--- src/rtl/ir_cmd_decoder.sv ---
// rtl/ir_cmd_decoder.sv - NEC IR word stability filter, validator and snake direction committer (optional stats: IR_CMD_STATS_EN)
module ir_cmd_decoder #(
    parameter int          STABLE_CYCLES = 16,
    parameter logic [15:0] NEC_ADDR      = 16'h20DF,
    parameter logic [7:0]  KEY_UP        = 8'h02,
    parameter logic [7:0]  KEY_DOWN      = 8'h82,
    parameter logic [7:0]  KEY_LEFT      = 8'hE0,
    parameter logic [7:0]  KEY_RIGHT     = 8'h60,
    parameter logic [7:0]  KEY_OK        = 8'h22
) (
    input  logic        CLOCK_50,
    input  logic        reset,
    input  logic [31:0] word,
    input  logic        game_tick,
    output logic [1:0]  dir,
    output logic        dir_changed,
    output logic        start_pulse,
    output logic        cmd_valid
`ifdef IR_CMD_STATS_EN
    ,
    output logic [7:0]  reject_count
`endif
);

    localparam logic [7:0] STABLE_MAX = 8'(STABLE_CYCLES);

    localparam logic [1:0] DIR_UP    = 2'b00;
    localparam logic [1:0] DIR_RIGHT = 2'b01;
    localparam logic [1:0] DIR_DOWN  = 2'b10;
    localparam logic [1:0] DIR_LEFT  = 2'b11;

    typedef enum logic [1:0] {
        S_IDLE,
        S_SETTLE,
        S_DECODE
    } state_t;

    state_t      state_q, state_d;
    logic [31:0] w_q, w_d;
    logic [31:0] last_word_q, last_word_d;
    logic [7:0]  cnt_q, cnt_d;
    logic [1:0]  pending_q, pending_d;
    logic [1:0]  dir_q, dir_d;
    logic        dir_changed_q, dir_changed_d;
    logic        start_pulse_q, start_pulse_d;
    logic        cmd_valid_q, cmd_valid_d;
    logic        frame_ok;
    logic [7:0]  cmd_byte;
`ifdef IR_CMD_STATS_EN
    logic [7:0]  reject_q, reject_d;
`endif

    // The latched word is decoded rather than w_q, so a change arriving during
    // DECODE cannot be mixed into the frame that was just qualified as stable.
    assign cmd_byte = last_word_q[15:8];
    assign frame_ok = (last_word_q[31:16] == NEC_ADDR) &&
                      (last_word_q[15:8] == ~last_word_q[7:0]);

    // Next-state: stability counter, settle/decode FSM, pending key and tick-time commit
    always_comb begin
        w_d           = word;
        cnt_d         = cnt_q;
        state_d       = state_q;
        last_word_d   = last_word_q;
        pending_d     = pending_q;
        dir_d         = dir_q;
        dir_changed_d = 1'b0;
        start_pulse_d = 1'b0;
        cmd_valid_d   = 1'b0;
`ifdef IR_CMD_STATS_EN
        reject_d      = reject_q;
`endif

        if (word != w_q) begin
            cnt_d = 8'd0;
        end else if (cnt_q != STABLE_MAX) begin
            cnt_d = cnt_q + 8'd1;
        end

        case (state_q)
            S_IDLE: begin
                if (w_q != last_word_q) begin
                    state_d = S_SETTLE;
                end
            end
            S_SETTLE: begin
                if (cnt_q == STABLE_MAX) begin
                    last_word_d = w_q;
                    state_d     = S_DECODE;
                end
            end
            S_DECODE: begin
                state_d = S_IDLE;
                if (last_word_q == 32'd0) begin
                    // released-key word: nothing to report
                end else if (!frame_ok) begin
`ifdef IR_CMD_STATS_EN
                    if (reject_q != 8'hFF) begin
                        reject_d = reject_q + 8'd1;
                    end
`endif
                end else begin
                    cmd_valid_d = 1'b1;
                    if (cmd_byte == KEY_UP) begin
                        pending_d = DIR_UP;
                    end else if (cmd_byte == KEY_DOWN) begin
                        pending_d = DIR_DOWN;
                    end else if (cmd_byte == KEY_LEFT) begin
                        pending_d = DIR_LEFT;
                    end else if (cmd_byte == KEY_RIGHT) begin
                        pending_d = DIR_RIGHT;
                    end else if (cmd_byte == KEY_OK) begin
                        start_pulse_d = 1'b1;
                    end
                end
            end
            default: state_d = S_IDLE;
        endcase

        // Commit uses the registered pending value, so a key decoded in the
        // same cycle as the tick waits for the next tick.
        if (game_tick && (pending_q != dir_q) && (pending_q != (dir_q ^ 2'b10))) begin
            dir_d         = pending_q;
            dir_changed_d = 1'b1;
        end
    end

    // State registers with synchronous active-high reset
    always_ff @(posedge CLOCK_50) begin
        if (reset) begin
            state_q       <= S_IDLE;
            w_q           <= 32'd0;
            last_word_q   <= 32'd0;
            cnt_q         <= 8'd0;
            pending_q     <= DIR_RIGHT;
            dir_q         <= DIR_RIGHT;
            dir_changed_q <= 1'b0;
            start_pulse_q <= 1'b0;
            cmd_valid_q   <= 1'b0;
`ifdef IR_CMD_STATS_EN
            reject_q      <= 8'd0;
`endif
        end else begin
            state_q       <= state_d;
            w_q           <= w_d;
            last_word_q   <= last_word_d;
            cnt_q         <= cnt_d;
            pending_q     <= pending_d;
            dir_q         <= dir_d;
            dir_changed_q <= dir_changed_d;
            start_pulse_q <= start_pulse_d;
            cmd_valid_q   <= cmd_valid_d;
`ifdef IR_CMD_STATS_EN
            reject_q      <= reject_d;
`endif
        end
    end

    assign dir         = dir_q;
    assign dir_changed = dir_changed_q;
    assign start_pulse = start_pulse_q;
    assign cmd_valid   = cmd_valid_q;
`ifdef IR_CMD_STATS_EN
    assign reject_count = reject_q;
`endif

endmodule

--- config.mk ---
export PLATFORM = ihp-sg13g2
export DESIGN_NAME = ir_cmd_decoder
export DESIGN_NICKNAME = d
export VERILOG_FILES = /design/src/rtl/ir_cmd_decoder.sv
export SDC_FILE = /design/constraint.sdc
export NUM_CORES = 1
export LEC_CHECK = 0
export BUFFER_PORTS_ARGS = -buffer_cell sg13g2_buf_2
export CAP_MARGIN = 20
export CORE_MARGIN = 20
export CORE_UTILIZATION = 64
export CTS_CLUSTER_SIZE = 4
export DETAILED_ROUTE_END_ITERATION = 12
export PLACE_DENSITY = 0.89
export SETUP_SLACK_MARGIN = 0.1
export SYNTH_ARGS = -nofsm -noshare
export SYNTH_HDL_FRONTEND = slang
export SYNTH_SLANG_ARGS = --single-unit
--- constraint.sdc ---
create_clock -name CLOCK_50 -period 2.4 [get_ports CLOCK_50]
set_input_delay 0.48 -clock CLOCK_50 [delete_from_list [all_inputs] [get_ports CLOCK_50]]
set_output_delay 0.48 -clock CLOCK_50 [all_outputs]
set_load 0.05 [all_outputs]
==> impl_metrics.toml, run 1 <==
[detailed_routing]
wl_metal4_um = 486
detail-route-antenna-nets = 0
wl_per_cell_um = 23.73
drtIter0Drc = 122
wl_mm = 12.84
drcViolationCount = 0
vias = 2956
drt-metal2-wl_mm = 7.190
dr_wl_metal3_mm = 5.143
viasPerCell = 5.464
dr.pass1.iters = 4

[power_and_ir_drop]
clkPwrFrac_pct = 30.7
power.internal_mw = 2.425
vdd_ir_drop_max_mv = 3.838
leakage_nw = 217.6
power_frac_comb_pct = 4.4
power.share.sequential_pct = 64.9
p_sw_uw = 455.4
swShare_pct = 15.81
powerDensity_nw_per_um2 = 325.9

[worst_setup_path]
r2r_start = "cnt_q[0]"
cp_max_fo = 8
critPathLaunch = "cnt_q[0]"
cp-end-kind = "flop"
cp-start-kind = "flop"
arrival_ps = 1980
critPathKind = "flop to flop"
crit_required_ps = 2610

[clock_tree]
cts.clk_slew.worst_paths_ps = 40
ctsResizeCount = 0
postCtsSetupBuffers = 0
clk_path_buf_depth = 2
ctsHoldBuffers = 0
clock_sinks = 81
clkLatencyLatePin_ps = 330
numCtsBuffers = 17
h-tree-depth = 4
root_buffer = "buf_4"
cts_tree = "done"

[hold_path]
min_from = "word[2]"
hold_class = "primary input to flop"

[sta]
finalSetupViolations = 0
min_period_ps = 1769
clock_skew_ps = 2.779
rsz0062_at_grt = "false"
max_clock_freq_mhz = 565.1
slew_headroom_pct = 85.98
drv_fanout = 1
worstMarginPinSlew_ps = 351.5
tns_ps = 0
slew_viol_final = 0
period_share_pct = 73.73
hold_viol = 0

[logic_synthesis]
synth.area.top_cells = "dfrbpq_1 52%, xor2_1 12%, a21oi_2 5.8%"
synth_flop_cell = "dfrbpq_1"
ys_ff_latch = 81
yosys.area.top_type = "dfrbpq_1"
ys_seq_area_share_pct = 52.50
netlist_area_um2 = 7559
synth_cells = 386
syn_area_per_cell_um2 = 19.58
synthDistinctLibCells = 30
ys_warn_count = 1
synth.top_cell.area_share_pct = 52.50

[run]
cap_viol_max_count = 0

[place]
post-place-cells = 509
portBuffers = 39
gp_congestion = 0.4978
dp_hpwl_mm = 10.24

[grt]
antenna_found_initial = 0
grt_overflow_total = 0
grt_pass1_vias = 3124
grt_pass1_wl_mm = 20.64
grt.total_usage_pct = 8.573
grt_max_degree = 17

[layout]
nNetsFinal = 563
antenna_cells = 0
finalNonFillerCells = 541
layout-drive-gt1-share_pct = 21.81
syn_to_final_growth_pct = 16.97

[floorplan]
placeableCoreArea_um2 = 11480
start_util_pct = 65.83
fp-row-count = 28
die_h_um = 148.7
pin_count = 40
die_w_um = 148.7
n_tap_cell = 0
die-area_um2 = 22100

[status]
status = "complete, but fails checks"
violations = "fanout limit"
## kinds of logic after synthesis
| group | share of synthesized area [%] |
|---|---|
| AND/OR/NAND/NOR | 20.79 |
| flip-flops | 52.50 |
| XOR/XNOR | 15.36 |
| AO/OA/AOI/OAI | 6.337 |
| buffers and inverters | 3.961 |
| multiplexers | 0.9602 |
| other | 0.09602 |
## final timing paths
check,endpoint,slack (ps),depth (start not counted)
setup / recovery,last_word_q[20],630,7
hold / removal,w_q[2],300,2
setup reg to reg,last_word_q[20],630,7
hold reg to reg,last_word_q[29],330,2
## flip-flops by register name, indices dropped and copies added (netlist names)
register / count
dir: 2
dir_changed: 1
start_pulse: 1
cmd_valid: 1
w_q: 32
state_q: 2
last_word_q: 32
pending_q: 2
cnt_q: 8
## stage by stage
stage / cell area (um2) / utilization (%) / total power [mW] / hold WS (ps) / worst slack [ps]
floorplan: 8139 / - / 1.959 / 294.2 / 1034
finish: 8842 / 77.01 / 2.881 / 304.8 / 630.5
global placement: 8368 / 72.88 / 2.007 / 313.7 / 682.2
global route: 8842 / 77.01 / 2.963 / 278.2 / 481.8
CTS: 8842 / 77.01 / 2.889 / 291.2 / 618.5
detailed placement: 8368 / 72.88 / 2.010 / 324.2 / 629.8
## layout by cell type, fill, tap and decap left out, types with 2 or more instances in the layout
cell type	count
a21oi_1	2
a21oi_2	30
buf_1	21
buf_2	39
buf_8	16
dfrbpq_1	81
inv_1	19
mux2_1	4
nand2_1	37
nand2_2	30
nand2b_1	2
nand3_1	5
nand4_1	10
nor2_1	9
nor2b_1	37
nor3_1	7
nor4_1	16
or2_1	3
or4_1	5
tiehi	81
xnor2_1	18
xor2_1	62
## cells in the mapped netlist, types with 4 or more instances
library cell / count
a21oi_2: 30
buf_1: 9
dfrbpq_1: 81
inv_1: 4
mux2_1: 4
nand2_1: 37
nand2_2: 30
nand3_1: 5
nand4_1: 10
nor2_1: 9
nor2b_1: 37
nor3_1: 7
nor4_1: 16
or4_1: 5
xnor2_1: 18
xor2_1: 62
## power by group through the flow
stage	sequential [mW]	combinational [mW]	clock (mW)
floorplan	1.88	0.0788	0
global placement	1.89	0.121	0
detailed placement	1.89	0.123	0
CTS	1.87	0.124	0.897
global route	1.87	0.141	0.953
finish	1.87	0.127	0.885
## critical path, cell delays in order (launching register included)
cell and delay (ps):
dfrbpq_1 230, or4_1 230, nor4_2 290, nand3_1 360
buf_1 200, buf_1 170, nand2_1 100, a21oi_2 70
## routing by layer
| layer | part of all wire, % | track usage, % | vias to the layer above |
|---|---|---|---|
| Metal1 | - | - | 1566 |
| Metal2 | 56 | 23.70 | 1313 |
| Metal3 | 40 | 11.99 | 75 |
| Metal4 | 3.8 | 0.08485 | 2 |
| Metal5 | 0.13 | 0 | - |
## layout make-up
class,instances,area (um2)
flip-flops and latches,81,3968
tie cells,81,587.9
multi-input cells,283,3284
fillers,473,2640
repair buffers,60,506.2
clock inverters,15,81.65
inverters,4,21.77
clock buffers,17,391.9
Power figures use the tool's default switching activity.
==> run 2: changes to the inputs <==
- ABC_AREA: default -> 1
- CORE_UTILIZATION: 64 -> 54
- PLACE_DENSITY: 0.89 -> 0.79
- clock period: 2.4 -> 1.59 ns (I/O delays scaled with it)
==> impl_metrics.toml, run 2 <==
[worst_setup_path]
cp-start-kind = "flop"
r2r_slack_ps = 250
crit_family = "simple AND/OR/NAND/NOR gates"
crit_required_ps = 1800
cp_common_cell = "nor2_2"
cp_max_fo = 6
slowest_delay_ps = 230
arrival_ps = 1550
reg2regPathDepth = 8
r2r_start = "cnt_q[5]"
crit_chain = "nor2_2 > nand3_1 > nor4_2 > nand2_2 > buf_1 > buf_2 > nor2_2 > nor3_2"
cpMaxStageDelayCell = "nand2_2"
critPathKind = "flop to flop"
reg2reg_to = "last_word_q[5]"
cp-end-kind = "flop"
critPathBufInv = 2

[floorplan]
start_util_pct = 56.49
die_w_um = 166.1
n_tap_cell = 0
die-area_um2 = 27600
placeableCoreArea_um2 = 15210
pin_count = 40
die_h_um = 166.1
fp-row-count = 32

[detailed_routing]
vias = 3618
detail-route-antenna-nets = 0
drcViolationCount = 0
wl_mm = 14.78
dr.pass1.iters = 4
viasPerCell = 5.139
drtIter0Drc = 153
wl_per_cell_um = 21.00

[logic_synthesis]
synth.area.top_cells = "dfrbpq_1 46%, nor2_2 8.7%, nand2_1 7.0%"
netlist_area_um2 = 8593
yosys.area.top_type = "dfrbpq_1"
synth_cells = 551
yosys-top-cells-count = "83 x nand2_1, 81 x dfrbpq_1, 78 x nor2_1"
ys_seq_area_share_pct = 46.18
synth_most_common_cell = "nand2_1"
ys_warn_count = 1
synthDistinctLibCells = 28
synth_flop_cell = "dfrbpq_1"
ys_ff_latch = 81
synth.top_cell.area_share_pct = 46.18
syn_area_per_cell_um2 = 15.60

[grt]
grt.busiest_layer = "Metal2"
grt_overflow_total = 0
antenna_found_initial = 0
grt_pass1_wl_mm = 23.73
grt_max_degree = 17
grt_pass1_vias = 3737
metal4_usage_pct = 0.1137
grt_use_metal2_pct = 19.63
grt.total_usage_pct = 7.571
metal3_usage_pct = 11.51

[clock_tree]
ctsResizeCount = 0
cts.clk_slew.worst_paths_ps = 40
root_buffer = "buf_4"
h-tree-depth = 4
cts_tree = "done"
clock_sinks = 81
postCtsSetupBuffers = 0
clkLatencyLatePin_ps = 340
clk_path_buf_depth = 2
numCtsBuffers = 17
ctsHoldBuffers = 0

[sta]
worstMarginPinSlew_ps = 234.7
max_clock_freq_mhz = 745.5
finalSetupViolations = 0
tns_ps = 0
min_period_ps = 1341
slew_headroom_pct = 90.64
clock_skew_ps = 5.526
slew_viol_final = 0
rsz0062_at_grt = "false"
drv_fanout = 1
hold_viol = 0
period_share_pct = 84.36

[layout]
top_regs = "last_word_q (32), w_q (32), cnt_q (8)"
layout-drive-gt1-share_pct = 25.28
final_cell_mix = "83 x nand2_1, 81 x dfrbpq_1, 81 x tiehi"
nNetsFinal = 726
final_common_cell = "nand2_1"
syn_to_final_growth_pct = 14.15
fillers = 788
final_core_util_pct = 64.48
antenna_cells = 0

[status]
status = "complete, but fails checks"
violations = "fanout limit"

[hold_path]
min_from = "word[27]"
hold_class = "primary input to flop"
min_path_cells = 3
hold_path_end = "w_q[27]"

[place]
portBuffers = 39
gp_congestion = 0.5123
dp_hpwl_mm = 11.94

[run]
cap_viol_max_count = 0

[power_and_ir_drop]
powerDensity_nw_per_um2 = 448.9
leakage_nw = 385.5
vdd_ir_drop_max_mv = 13.84
[run 2: cell types whose count changed in the layout (fill, tap and decap cells not counted), sizes merged, moves of 13 or more]
cell | previous run | this run
nor2 | 9 | 147
inv | 19 | 71
nand3 | 5 | 18
a21oi | 32 | 7
nor4 | 17 | 2
nand2 | 67 | 86
nor3 | 7 | 46
xor2 | 62 | 10
[run 2: cells by family after synthesis]
family,after synthesis,share of synthesized area (%)
AND/OR/NAND/NOR,339,36.99
buffers and inverters,75,8.425
XOR/XNOR,39,6.588
flip-flops,81,46.18
AO/OA/AOI/OAI,16,1.731
other,1,0.08446
[run 2: worst max-delay path by stage]
stage / cells past startpoint / start / slack, ps / endpoint
6_report: 8 / cnt_q[5] / 250 / last_word_q[5]
5_1_grt: 8 / cnt_q[6] / 160 / last_word_q[26]
4_1_cts: 8 / cnt_q[5] / 250 / last_word_q[5]
3_5_place_dp: 10 / word[19] / 250 / cnt_q[0]
3_3_place_gp: 9 / word[13] / 270 / cnt_q[6]
2_1_floorplan: 9 / reset / 550 / cnt_q[0]
[run 2: worst min-delay path, delay by kind of cell]
family        cells  cell delay [ps]
simple gates      1               30
buf+inv           2               90
[run 2: per-layer routing]
layer | wire, um | vias to the layer above
Metal1 | - | 1972
Metal3 | 6096 | 77
Metal4 | 619 | 3
Metal5 | 25 | -
Metal2 | 8042 | 1566
[run 2: where the power goes]
group	switching, mW	internal [mW]	total (mW)
Clock	0.569	0.787	1.36
Sequential	0.0357	2.79	2.83
Combinational	0.130	0.0908	0.221
[run 2: area by class of cell]
type	instances	area, um2	area share [%]
Clock buffer	17	391.9	3.996
Clock inverter	15	81.65	0.8324
Inverter	56	342.9	3.496
Multi-Input combinational cell	394	3894	39.70
Sequential cell	81	3968	40.46
Tie cell	81	587.9	5.993
Timing Repair Buffer	60	542.5	5.531
[run 2: stage by stage]
stage               instance area (um2)  hold slack [ps]  power, mW  instances  setup WS, ps
finish                             9809            131.1      4.403        704         248.7
global route                       9809            96.08      4.548        704         156.7
CTS                                9809            117.2      4.435        704         247.7
detailed placement                 9335            277.9      3.072        672         254.2
global placement                   9335            275.6      3.066        672         268.6
floorplan                          9174            268.3      2.987        631         553.5
==> run 3: changes to the inputs <==
- CORE_UTILIZATION: 54 -> 60
- PLACE_DENSITY: 0.79 -> 0.83
- clock period: 1.59 -> 1.28 ns (I/O delays scaled with it)
==> impl_metrics.toml, run 3 (same netlist as run 2, synthesis figures left out) <==
[sta]
hold_viol = 0
final.setup.worst_slack_ps = 162.4
worstMarginPinSlew_ps = 226.1
finalSetupViolations = 0
period_share_pct = 87.31
slew_viol_final = 0
slew_headroom_pct = 90.98
min_period_ps = 1118
clock_skew_ps = 4.157
tns_ps = 0
drv_fanout = 1
max_clock_freq_mhz = 894.8
rsz0062_at_grt = "true"

[detailed_routing]
detail-route-antenna-nets = 0
viasPerCell = 5.138
wl_mm = 15.25
drtIter0Drc = 208
wl_per_cell_um = 21.42
dr.pass1.iters = 4
drcViolationCount = 0
vias = 3658

[clock_tree]
clock_sinks = 81
ctsHoldBuffers = 0
clkLatencyLatePin_ps = 340
h-tree-depth = 4
clk_path_buf_depth = 2
numCtsBuffers = 17
cts_tree = "done"
cts.clk_slew.worst_paths_ps = 30
root_buffer = "buf_4"

[layout]
layout-drive-gt1-share_pct = 28.79
final_core_util_pct = 74.07
syn_to_final_growth_pct = 16.36
top_regs = "last_word_q (32), w_q (32), cnt_q (8)"
antenna_cells = 0
nNetsFinal = 734
final_common_cell = "tiehi"
final_cell_mix = "81 x tiehi, 79 x nand2_1, 74 x nor2_2"
fillers = 649

[power_and_ir_drop]
vdd_ir_drop_max_mv = 7.360
leakage_nw = 268.2
powerDensity_nw_per_um2 = 550.5

[grt]
grt.total_usage_pct = 8.185
grt_overflow_total = 0
grt_pass1_vias = 3719
grt_max_degree = 17
grt_pass1_wl_mm = 23.65
antenna_found_initial = 0

[status]
status = "complete, but fails checks"
violations = "fanout limit"

[floorplan]
die_w_um = 159.7
n_tap_cell = 0
placeableCoreArea_um2 = 13500
fp-row-count = 30
pin_count = 40
die_h_um = 159.7
start_util_pct = 63.66
die-area_um2 = 25500

[place]
portBuffers = 39
post-place-ws_ps = 5.827
dp_hpwl_mm = 12.05
gp_congestion = 0.5117

[worst_setup_path]
cp-start-kind = "flop"
crit_chain = "nand2_1 > nand3_1 > nor2_1 > nand3_1 > nor2_2 > nand3_1 > buf_4 > nor2_1"
cpMaxStageDelayCell = "dfrbpq_1"
crit_required_ps = 1490
cp_max_fo = 6
critPathKind = "flop to flop"
cp_common_cell = "nand3_1"
arrival_ps = 1330
slowest_delay_ps = 220
cp-end-kind = "flop"

[run]
cap_viol_max_count = 0

[hold_path]
hold_class = "primary input to flop"
## run 3: cell count changes in the layout (fill, tap and decap cells not counted), moves of 5 or more
cell and change:
buf_1 +6, nor2_1 -5, dfrbpq_2 +12, dfrbpq_1 -12
nor2_2 +5
## run 3: power breakdown
group	internal, mW	switching, mW	total [mW]
registers	3.47	0.0423	3.51
clock network	0.979	0.720	1.70
logic	0.119	0.173	0.292
## run 3: worst paths after layout
check	depth (start not counted)	start	endpoint	slack, ps
worst max-delay path	8	w_q[18]	cnt_q[6]	160
worst max register to register	8	w_q[18]	cnt_q[6]	160
worst min register to register	1	cnt_q[0]	cnt_q[0]	280
worst min-delay path	3	word[27]	w_q[27]	70
## run 3: layer usage
layer,wire [um],up-vias,track usage (%)
Metal2,8331,1593,20.62
Metal5,0,-,0
Metal4,406,0,0.2128
Metal1,-,1984,-
Metal3,6514,81,12.82
## run 3: worst max-delay path: cells and delay by family (launching register included)
family / cells / cell delay (ps)
buffers and inverters: 1 / 110
flip-flops: 1 / 220
AND/OR/NAND/NOR: 7 / 650
## run 3: area by class of cell
cell class,count,area [um2],area share (%)
tie,81,587.9,5.879
multi-input combinational,394,3948,39.48
sequential,81,3990,39.90
clock inverter,15,81.65,0.8165
inverter,56,342.9,3.430
timing repair buffer,68,656.8,6.569
clock buffer,17,391.9,3.919
## run 3: timing repair
| item | in CTS | in global routing |
|---|---|---|
| pin swaps | 2 | 8 |
| gates cloned | 0 | 0 |
| gates resized for setup | 5 | 30 |
| setup endpoints to repair | 21 | 34 |
| endpoints found under the hold margin | 0 | 0 |
| setup buffers | 1 | 4 |
## run 3: stage by stage
stage	area [um2]	power, mW	hold WS, ps	cells
floorplan	9174	3.710	268.3	631
global placement	9362	3.809	273.3	675
detailed placement	9362	3.817	291.9	675
CTS	9865	5.502	58.69	708
global route	9999	5.651	43.39	712
finish	9999	5.504	69.46	712
